[src/rtl/rdy_ack_serializer.sv]
// Wide-to-narrow rdy/ack serializer: accepts one word per upstream handshake and
// emits it LSB-first as SEG_N_M1+1 segments, reloading on the last segment for zero bubbles.
module rdy_ack_serializer #(
    parameter int SEG_DW_M1 = 7,
    parameter int SEG_N_M1  = 3,
    parameter int IN_DW_M1  = 31,
    parameter int CW_M1     = 1
) (
    input  logic                 clk,
    input  logic                 rst_n,
    input  logic                 i_rdy,
    output logic                 i_ack,
    input  logic [IN_DW_M1:0]    i_data,
    output logic                 o_rdy,
    input  logic                 o_ack,
    output logic [SEG_DW_M1:0]   o_data,
    output logic                 o_first,
    output logic                 o_last,
    output logic                 busy
);

    localparam int              SEG_W    = SEG_DW_M1 + 1;
    localparam int              CW       = CW_M1 + 1;
    localparam logic [CW_M1:0]  LAST_CNT = CW'(SEG_N_M1);

    typedef enum logic {
        IDLE = 1'b0,
        SEND = 1'b1
    } state_t;

    state_t              state_q, state_d;
    logic [IN_DW_M1:0]   shreg_q, shreg_d;
    logic [CW_M1:0]      seg_cnt_q, seg_cnt_d;
    logic                i_deal, o_deal;

    assign o_rdy   = (state_q == SEND);
    assign busy    = o_rdy;
    assign o_first = o_rdy && (seg_cnt_q == '0);
    assign o_last  = o_rdy && (seg_cnt_q == LAST_CNT);
    assign o_data  = shreg_q[SEG_DW_M1:0];

    // Accepting a new word while the last segment leaves is what removes the bubble.
    assign i_ack  = !o_rdy || (o_ack && o_last);
    assign i_deal = i_rdy && i_ack;
    assign o_deal = o_rdy && o_ack;

    always_comb begin
        // NOTE: every output of this block gets a default first so no path leaves it unassigned (no latch).
        state_d   = state_q;
        shreg_d   = shreg_q;
        seg_cnt_d = seg_cnt_q;
        if (i_deal) begin
            shreg_d   = i_data;
            seg_cnt_d = '0;
            state_d   = SEND;
        end else if (o_deal && !o_last) begin
            shreg_d   = shreg_q >> SEG_W;
            seg_cnt_d = seg_cnt_q + CW'(1);
        end else if (o_deal) begin
            // Last segment gone with no replacement: shreg is held so o_data keeps its value.
            state_d   = IDLE;
            seg_cnt_d = '0;
        end
    end

    always_ff @(posedge clk or negedge rst_n) begin
        if (!rst_n) begin
            // NOTE: the datapath register is reset too, so o_data reads 0 straight out of reset.
            state_q   <= IDLE;
            shreg_q   <= '0;
            seg_cnt_q <= '0;
        end else begin
            // NOTE: non-blocking assignments so every register samples the pre-edge values.
            state_q   <= state_d;
            shreg_q   <= shreg_d;
            seg_cnt_q <= seg_cnt_d;
        end
    end

endmodule

[config.mk]
export PLATFORM = ihp-sg13g2
export DESIGN_NAME = rdy_ack_serializer
export DESIGN_NICKNAME = d
export VERILOG_FILES = /design/src/rtl/rdy_ack_serializer.sv
export SDC_FILE = /design/constraint.sdc
export NUM_CORES = 1
export LEC_CHECK = 0
export ABC_AREA = 1
export BUFFER_PORTS_ARGS = -buffer_cell sg13g2_buf_4
export CAP_MARGIN = 40
export CELL_PAD_IN_SITES_DETAIL_PLACEMENT = 0
export CELL_PAD_IN_SITES_GLOBAL_PLACEMENT = 1
export CORE_MARGIN = 30
export CORE_UTILIZATION = 45
export CTS_CLUSTER_DIAMETER = 200
export DETAILED_ROUTE_END_ITERATION = 8
export PLACE_DENSITY_LB_ADDON = 0.1
export SYNTH_ARGS = -nofsm -noshare
export SYNTH_HDL_FRONTEND = slang
export SYNTH_SLANG_ARGS = --single-unit
export TNS_END_PERCENT = 10
[constraint.sdc]
create_clock -name clk -period 1.7 [get_ports clk]
set_clock_uncertainty 0.2 [all_clocks]
set_input_delay 0.51 -clock clk [delete_from_list [all_inputs] [get_ports clk]]
set_output_delay 0.51 -clock clk [all_outputs]
set_load 0.01 [all_outputs]
Word level (Yosys, flattened, before mapping)
Index checks and enable logic that the tools add are counted.
- $add $sub $neg: 1
- $mul: 0
- div/mod/pow operators: 0
- $lt $le $gt $ge: 0
- equal/unequal tests: 2
- shift-type cells: 0
- muxes and demuxes: 8
- bitwise gates (word level): 0
- reduce and logical (&&, ||, !) cells: 14
- operators with widths (operator ; number):
    2-to-1 mux 32 bit ; 2
    logical AND 1 bit ; 6
    2-to-1 mux 2 bit ; 3
    nonzero test 2 bit ; 2
    2-to-1 mux 1 bit ; 3
    nonzero test 3 bit ; 1
    adder 2 x 1 -> 2 bit, second input constant ; 1
    equality test 2 bit, second input constant ; 1
    logical NOT 1 bit ; 2
    logical NOT 2 bit ; 1
    != test 2 bit, second input constant ; 1
    AND reduction 2 bit ; 1
    logical OR 1 bit ; 1
- bits in registers: 35
- latch bits: 0
- RAM bits: 0
- bits in read-only memories: 0
- input port bits: 36
- output and inout port bits: 13
- word-level logic and storage cells: 28
- memories kept: 0

Logic depth before layout (Yosys ltp)
Gate-level depths: netlist of the first run.
- word-level depth: 7
- gate-level depth with buffers: 9
- mapped depth without buffers: 8

Least setup slack after synthesis of the first run
Ideal clock, no wire load.
- path type: input-to-output
- start: in o_ack
- end: out i_ack
- arrival time: 814 ps
- data required time: 990 ps
- path slack: 176 ps
- stages: 3
- path buffers: 1
- cells stage by stage: nand3_1 nand2_2 buf_2
- longest elaborated chain between the ends: 2
- ends and longest elaborated chain (what ; RTL line ; text):
    start, declared ; 15 ; input logic o_ack,
    logical AND 1 bit ; 43 ; assign i_ack = !o_rdy || (o_ack && o_last);
    logical OR 1 bit ; 43 ;
    end, declared ; 12 ; output logic i_ack,
No other way between the ends.

Final worst setup path of the first run
Ends and elaborated chain as after synthesis.

==> summary.txt, run 1 <==
placed wire-length estimate: 5870 um
# fillers: 475
Max-Cap Viols: 0
clk slew on worst S/H paths: 0.04 ns
Post-Place Cell Area: 4290 um^2
Final period util: 92.9%
Critical Path End Type: output port
chip width: 150 um
Yosys warnings: 1
setup_tns: 0 ns
CTS tree: done
WHS: 0.0905 ns
Pint: 2.39 mW
Inserted Diodes: 0
FMAX: 0.634 GHz
Syn Area/Cell: 13.3 um^2
Logic pwr share: 33.3%
sequential share of the synthesized area: 47.5%
Bufs on Longest Clock Path: 2
Synth area leader: dfrbpq_1
Post-Synthesis Net Count: 308
clock tree root buffer cell: buf_4
TritonCTS Buffers: 9
share of the synthesized area in the top cell type: 47.5%
Starting Density: 46.5%
Via density: 5.08
clock latency on the worst-skew pair: 0.23 ns
static leakage: 226 nW
cell row count: 23
Startpoint Class: input pin
Post-route DRC: 0
first-pass GRT wire length: 11700 um
initial DRC count: 90
die area: 22400 um^2
# nets final: 374
average routed wire per standard cell: 21.7 um
Worst EP required: 0.99 ns
RSZ-0062 raised after global routing: no
max-fanout violation count: 0
Yosys cell types: 15
Max IR drop VDD: 6.80 mV
final hold violation count: 0
share of cells above drive strength 1: 21.4%
H-tree levels: 3
Sequential Power Share: 54.6%
worst slack, placed: 0.107 ns
Final min period: 1.58 ns
worst min path class: flop to flop
CTS sink cnt: 35
post-synthesis cell count: 272
Layout Cell Area excl Fill: 4450 um^2
hold-fix buffers at CTS: 0
commonest non-fill, non-tap cell in the layout: nand2_1
Crit Path Category: input pin to output port
net switching power: 945 uW
PD cells: 750 nW/um^2
Area Growth Syn to Fin: 23.2%
Slew HR: 90.6%
Clock power frac: 12.1%
Slew @ Worst Pin: 0.234 ns
I/O Pins: 49
largest net degree at the start of global routing: 9
synthesized flop and latch total: 35
first-pass iteration count of the detailed router: 4
via count: 1732
GRT Util Overall: 4.81%
sw frac: 28.3%
gr ovfl total: 0
Tapcells: 0
placer congestion estimate: 0.491
area of the core: 7760 um^2
max-slew violations: 0
crit path max fanout: 5
die height: 150 um
status: finished clean
vias in the first global route: 1891
CTS resizes: 0
Cell Area, Synth: 3610 um^2
final setup fails: 0
setup bufs post-CTS: 0
critical path arrival: 0.87 ns
most frequent cells in the layout: 116 x nand2_1, 59 x nand3_1, 58 x buf_4
main area contributors after synthesis: dfrbpq_1 47%, nand2_1 23%, nand3_1 15%
final worst slack: 0.122 ns
I/O Buffers: 48
routed wire length: 7400 um
initial antenna violation count: 0
Antenna Nets Post-Route: 0
registers in the layout, summed over array words and instances (netlist names):
signal     cells
seg_cnt_q      2
shreg_q       32
busy           1
power groups by stage:
stage	clock [mW]	sequential [mW]	combinational, mW
6_report	0.405	1.82	1.11
5_1_grt	0.448	1.85	1.28
4_1_cts	0.419	1.83	1.14
3_5_place_dp	0	1.84	1.13
3_3_place_gp	0	1.83	1.12
2_1_floorplan	0	1.79	0.779
cell families after synthesis:
logic type,share of synthesized area [%]
AND/OR/NAND/NOR,40.0
AO/OA/AOI/OAI,0.251
buffers and inverters,12.3
flip-flops,47.5
layer usage:
metal   track usage [%]  wire, um
Metal2             12.3      4170
Metal3             7.44      3200
Metal4                0        27
Metal5                0         0
stage by stage:
| step | cells | utilization, % | power, mW |
|---|---|---|---|
| 2_1_floorplan | 272 | - | 2.57 |
| 3_3_place_gp | 327 | 55.3 | 2.95 |
| 3_5_place_dp | 327 | 55.3 | 2.97 |
| 4_1_cts | 341 | 57.3 | 3.38 |
| 5_1_grt | 341 | 57.3 | 3.58 |
| 6_report | 341 | 57.3 | 3.34 |
synthesized netlist by cell type:
cell and count:
buf_1 14, buf_2 3, buf_4 7, buf_8 2
dfrbpq_1 35, inv_1 25, inv_2 1, inv_4 2
nand2_1 116, nand2_2 4, nand2b_1 1, nand3_1 59
nor2_1 1, nor3_1 1, o21ai_1 1
final cells by class:
type                    count  area [um^2]  share of cell area (%)
flip-flops and latches     35         1710                    38.5
inverters                  28          165                    3.71
repair buffers             81          958                    21.5
multi-input cells         183         1460                    32.7
clock buffers               9          131                    2.94
clock inverters             5         27.2                   0.611
final timing paths:
| kind | from | end | slack, ns | cells past startpoint |
|---|---|---|---|---|
| setup reg to reg | seg_cnt_q[0] | shreg_q[9] | 0.45 | 7 |
| setup / recovery | o_ack | i_ack | 0.12 | 4 |
| max in group asynchronous | rst_n | shreg_q[6] | 0.72 | 2 |
| min in group asynchronous | rst_n | shreg_q[9] | 0.28 | 1 |
| hold reg to reg | shreg_q[28] | shreg_q[28] | 0.09 | 2 |
| hold / removal | shreg_q[28] | shreg_q[28] | 0.09 | 2 |
worst max-delay path, cell delays in order:
cell     delay [ns]
buf_4          0.07
nand3_1        0.09
nand2_2        0.08
buf_4          0.11
Power figures use the tool's default switching activity.
==> run 2, diff against run 1 <==
- clock period: 1.7 -> 1.9 ns (I/O delays scaled with it)
==> summary.txt, run 2 (same netlist as run 1, synthesis figures left out) <==
Inserted Diodes: 0
worst min path class: flop to flop
routed wire length: 7420 um
Crit Path Category: input pin to output port
Largest register FFs: 32
placed wire-length estimate: 5990 um
Starting Density: 46.5%
Antenna Nets Post-Route: 0
first-pass iteration count of the detailed router: 4
CTS resizes: 0
Slew @ Worst Pin: 0.243 ns
max-slew violations: 0
Top cell by count, worst path: buf_4
Layout Cell Area excl Fill: 4420 um^2
Post-Place Cell Area: 4260 um^2
Final period util: 91.3%
Finished Core Util: 56.9%
Tapcells: 0
first-pass GRT wire length: 11500 um
setup_tns: 0 ns
initial DRC count: 69
vias in the first global route: 1847
placer congestion estimate: 0.489
Final min period: 1.74 ns
clk slew on worst S/H paths: 0.04 ns
Max-Cap Viols: 0
Area Growth Syn to Fin: 22.4%
TritonCTS Buffers: 9
FMAX: 0.576 GHz
GRT Util Overall: 4.73%
# nets final: 371
Worst EP required: 1.13 ns
via count: 1735
max-fanout violation count: 0
Slowest-stage cell, CP: buf_4
critical path arrival: 0.97 ns
die height: 150 um
Hold Crit Depth: 2
share of cells above drive strength 1: 20.1%
gr ovfl total: 0
I/O Buffers: 48
PD cells: 673 nW/um^2
Via density: 5.13
Slew HR: 90.3%
Startpoint Class: input pin
Max IR drop VDD: 7.23 mV
worst-case reg-to-reg path depth: 9
die area: 22400 um^2
CTS tree: done
hold-fix buffers at CTS: 0
WHS: 0.0923 ns
Critical Path End Type: output port
area of the core: 7760 um^2
most flop-heavy register: shreg_q
clock latency on the worst-skew pair: 0.23 ns
worst stage delay on the critical path: 0.13 ns
static leakage: 228 nW
most frequent cells in the layout: 116 x nand2_1, 59 x nand3_1, 58 x buf_4
I/O Pins: 49
cell row count: 23
setup bufs post-CTS: 0
status: finished clean
final hold violation count: 0
commonest non-fill, non-tap cell in the layout: nand2_1
crit path cell chain: buf_4 -> nand3_1 -> nand2_2 -> buf_4
initial antenna violation count: 0
largest net degree at the start of global routing: 9
H-tree levels: 3
CTS sink cnt: 35
clock tree root buffer cell: buf_4
Bufs on Longest Clock Path: 2
crit path max fanout: 8
average routed wire per standard cell: 22.0 um
chip width: 150 um
Post-route DRC: 0
final setup fails: 0
RSZ-0062 raised after global routing: no
-- run 2: through the flow --
step | total power [mW] | std cells | worst slack [ns]
finish | 2.98 | 338 | 0.164
global route | 3.18 | 338 | 0.107
CTS | 3.01 | 338 | 0.151
detailed placement | 2.65 | 324 | 0.150
global placement | 2.63 | 324 | 0.155
floorplan | 2.30 | 272 | 0.256
-- run 2: routing by layer --
layer,routed length [um],GRT usage (%),share of wire (%),vias to the layer above
Metal4,43,0,0.58,0
Metal1,-,-,-,987
Metal3,3120,6.98,42,12
Metal5,0,0,0,-
Metal2,4260,12.6,57,736
-- run 2: cell type report --
type,instances,area (um^2)
fillers,481,3340
flip-flops and latches,35,1710
multi-input cells,183,1460
repair buffers,78,927
inverters,28,165
clock inverters,5,27.2
clock buffers,9,131
-- run 2: worst paths after layout --
check / from / to / slack, ns
worst max-delay path: o_ack / i_ack / 0.16
worst min-delay path: shreg_q[25] / shreg_q[25] / 0.09
worst max register to register: busy / shreg_q[1] / 0.63
worst min register to register: shreg_q[25] / shreg_q[25] / 0.09
max in group asynchronous: rst_n / seg_cnt_q[1] / 0.85
min in group asynchronous: rst_n / shreg_q[15] / 0.35
-- run 2: critical path: cells and delay by family --
family	cells	cell delay (ns)
AND/OR/NAND/NOR	2	0.20
buffers and inverters	2	0.20
-- run 2: power by group --
group	total (mW)	internal (mW)	switching, mW
registers	1.63	1.50	0.126
clock network	0.365	0.181	0.183
logic	0.984	0.446	0.539
total	2.98	2.13	0.848
==> run 3, diff against run 2 <==
- CTS_BUF_LIST: not set -> sg13g2_buf_2
==> summary.txt, run 3 (same netlist as run 1, synthesis figures left out) <==
status: finished clean
PD cells: 659 nW/um^2
setup bufs post-CTS: 0
net switching power: 840 uW
Worst EP required: 1.13 ns
FMAX: 0.572 GHz
commonest non-fill, non-tap cell in the layout: nand2_1
max-fanout violation count: 0
area of the core: 7760 um^2
I/O Pins: 49
Post-Place Cell Area: 4260 um^2
Largest register FFs: 32
Metal2 Wirelength: 4260 um
TritonCTS Buffers: 9
Critical Path End Type: output port
die height: 150 um
worst min path class: flop to flop
Hold Crit Depth: 2
Slew @ Worst Pin: 0.236 ns
Metal4 WL post-DR: 36 um
Sequential Power Share: 56.3%
die area: 22400 um^2
final hold violation count: 0
first-pass GRT wire length: 11500 um
most frequent cells in the layout: 116 x nand2_1, 59 x nand3_1, 49 x buf_4
hold-fix buffers at CTS: 0
static leakage: 229 nW
grt peak-use layer: Metal2
critical path arrival: 0.98 ns
clk slew on worst S/H paths: 0.06 ns
Clock power frac: 9.5%
share of cells above drive strength 1: 20.1%
routed wire length: 7420 um
placed wire-length estimate: 5990 um
Antenna Nets Post-Route: 0
clock tree root buffer cell: buf_2
worst-case reg-to-reg path depth: 9
placer congestion estimate: 0.489
average routed wire per standard cell: 21.9 um
Multi-input gate area: 1460 um^2
Tapcells: 0
via count: 1741
initial antenna violation count: 0
Area Growth Syn to Fin: 21.0%
Logic pwr share: 34.2%
FF/Latch Area: 1710 um^2
Pint: 2.04 mW
Crit Path Category: input pin to output port
I/O Buffers: 48
Inserted Diodes: 0
# nets final: 371
GRT Metal4 Usage: 0%
Via density: 5.15
final setup fails: 0
Bufs on Longest Clock Path: 2
Final period util: 92.0%
Max-Cap Viols: 0
Starting Density: 46.5%
CTS resizes: 0
Post-route DRC: 0
sw frac: 29.1%
setup_tns: 0 ns
max-slew violations: 0
first-pass iteration count of the detailed router: 4
chip width: 150 um
Startpoint Class: input pin
crit path max fanout: 8
CTS tree: done
CTS sink cnt: 35
cell row count: 23
Slew HR: 90.6%
grt Metal2 use: 12.6%
RSZ-0062 raised after global routing: no
clock latency on the worst-skew pair: 0.26 ns
gr ovfl total: 0
Max IR drop VDD: 6.24 mV
vias in the first global route: 1853
most flop-heavy register: shreg_q
initial DRC count: 84
Final min period: 1.75 ns
# fillers: 487
Metal3 GRT Util: 7.01%
largest net degree at the start of global routing: 9
Metal3 wire length: 3110 um
H-tree levels: 3
GRT Util Overall: 4.74%
Layout Cell Area excl Fill: 4370 um^2
run 3: cell types whose count changed in the layout (fill, tap and decap cells not counted):
| cell | before | now |
|---|---|---|
| buf_2 | 3 | 12 |
| buf_4 | 58 | 49 |
run 3: critical path: stages:
cell and delay, ns:
buf_4 0.07, nand3_1 0.09, nand2_2 0.12, buf_4 0.13
run 3: final timing paths:
kind	slack (ns)	endpoint	startpoint
max reg2reg	0.62	shreg_q[1]	busy
min reg2reg	0.1	shreg_q[25]	shreg_q[25]
min	0.1	shreg_q[25]	shreg_q[25]
min in group asynchronous	0.32	shreg_q[15]	rst_n
max	0.15	i_ack	o_ack
max in group asynchronous	0.88	seg_cnt_q[1]	rst_n
run 3: area by class of cell:
cell class,count,area share (%)
sequential,35,39.2
timing repair buffer,78,21.2
multi-input combinational,183,33.3
inverter,28,3.78
clock buffer,9,1.87
clock inverter,5,0.623
run 3: routing by layer:
layer   part of all wire (%)  up-vias
Metal1                     -      988
Metal2                    57      734
Metal3                    42       17
Metal4                  0.49        2
Metal5                 0.081        -
run 3: through the flow:
| step | utilization (%) | power, mW | hold WS [ns] | instances | setup slack, ns |
|---|---|---|---|---|---|
| final | 56.3 | 2.88 | 0.0967 | 338 | 0.153 |
| after detailed placement | 54.9 | 2.65 | 0.0829 | 324 | 0.150 |
| after CTS | 56.3 | 2.92 | 0.101 | 338 | 0.151 |
| after global placement | 54.9 | 2.63 | 0.0812 | 324 | 0.155 |
| after global routing | 56.3 | 3.09 | 0.117 | 338 | 0.107 |
| after floorplan | - | 2.30 | 0.0695 | 272 | 0.256 |
run 3: power by group through the flow:
stage | Sequential [mW] | Clock, mW | Combinational [mW]
CTS | 1.62 | 0.288 | 1.01
global placement | 1.64 | 0 | 0.989
finish | 1.62 | 0.275 | 0.986
detailed placement | 1.64 | 0 | 1.00
floorplan | 1.60 | 0 | 0.697
global route | 1.64 | 0.310 | 1.13
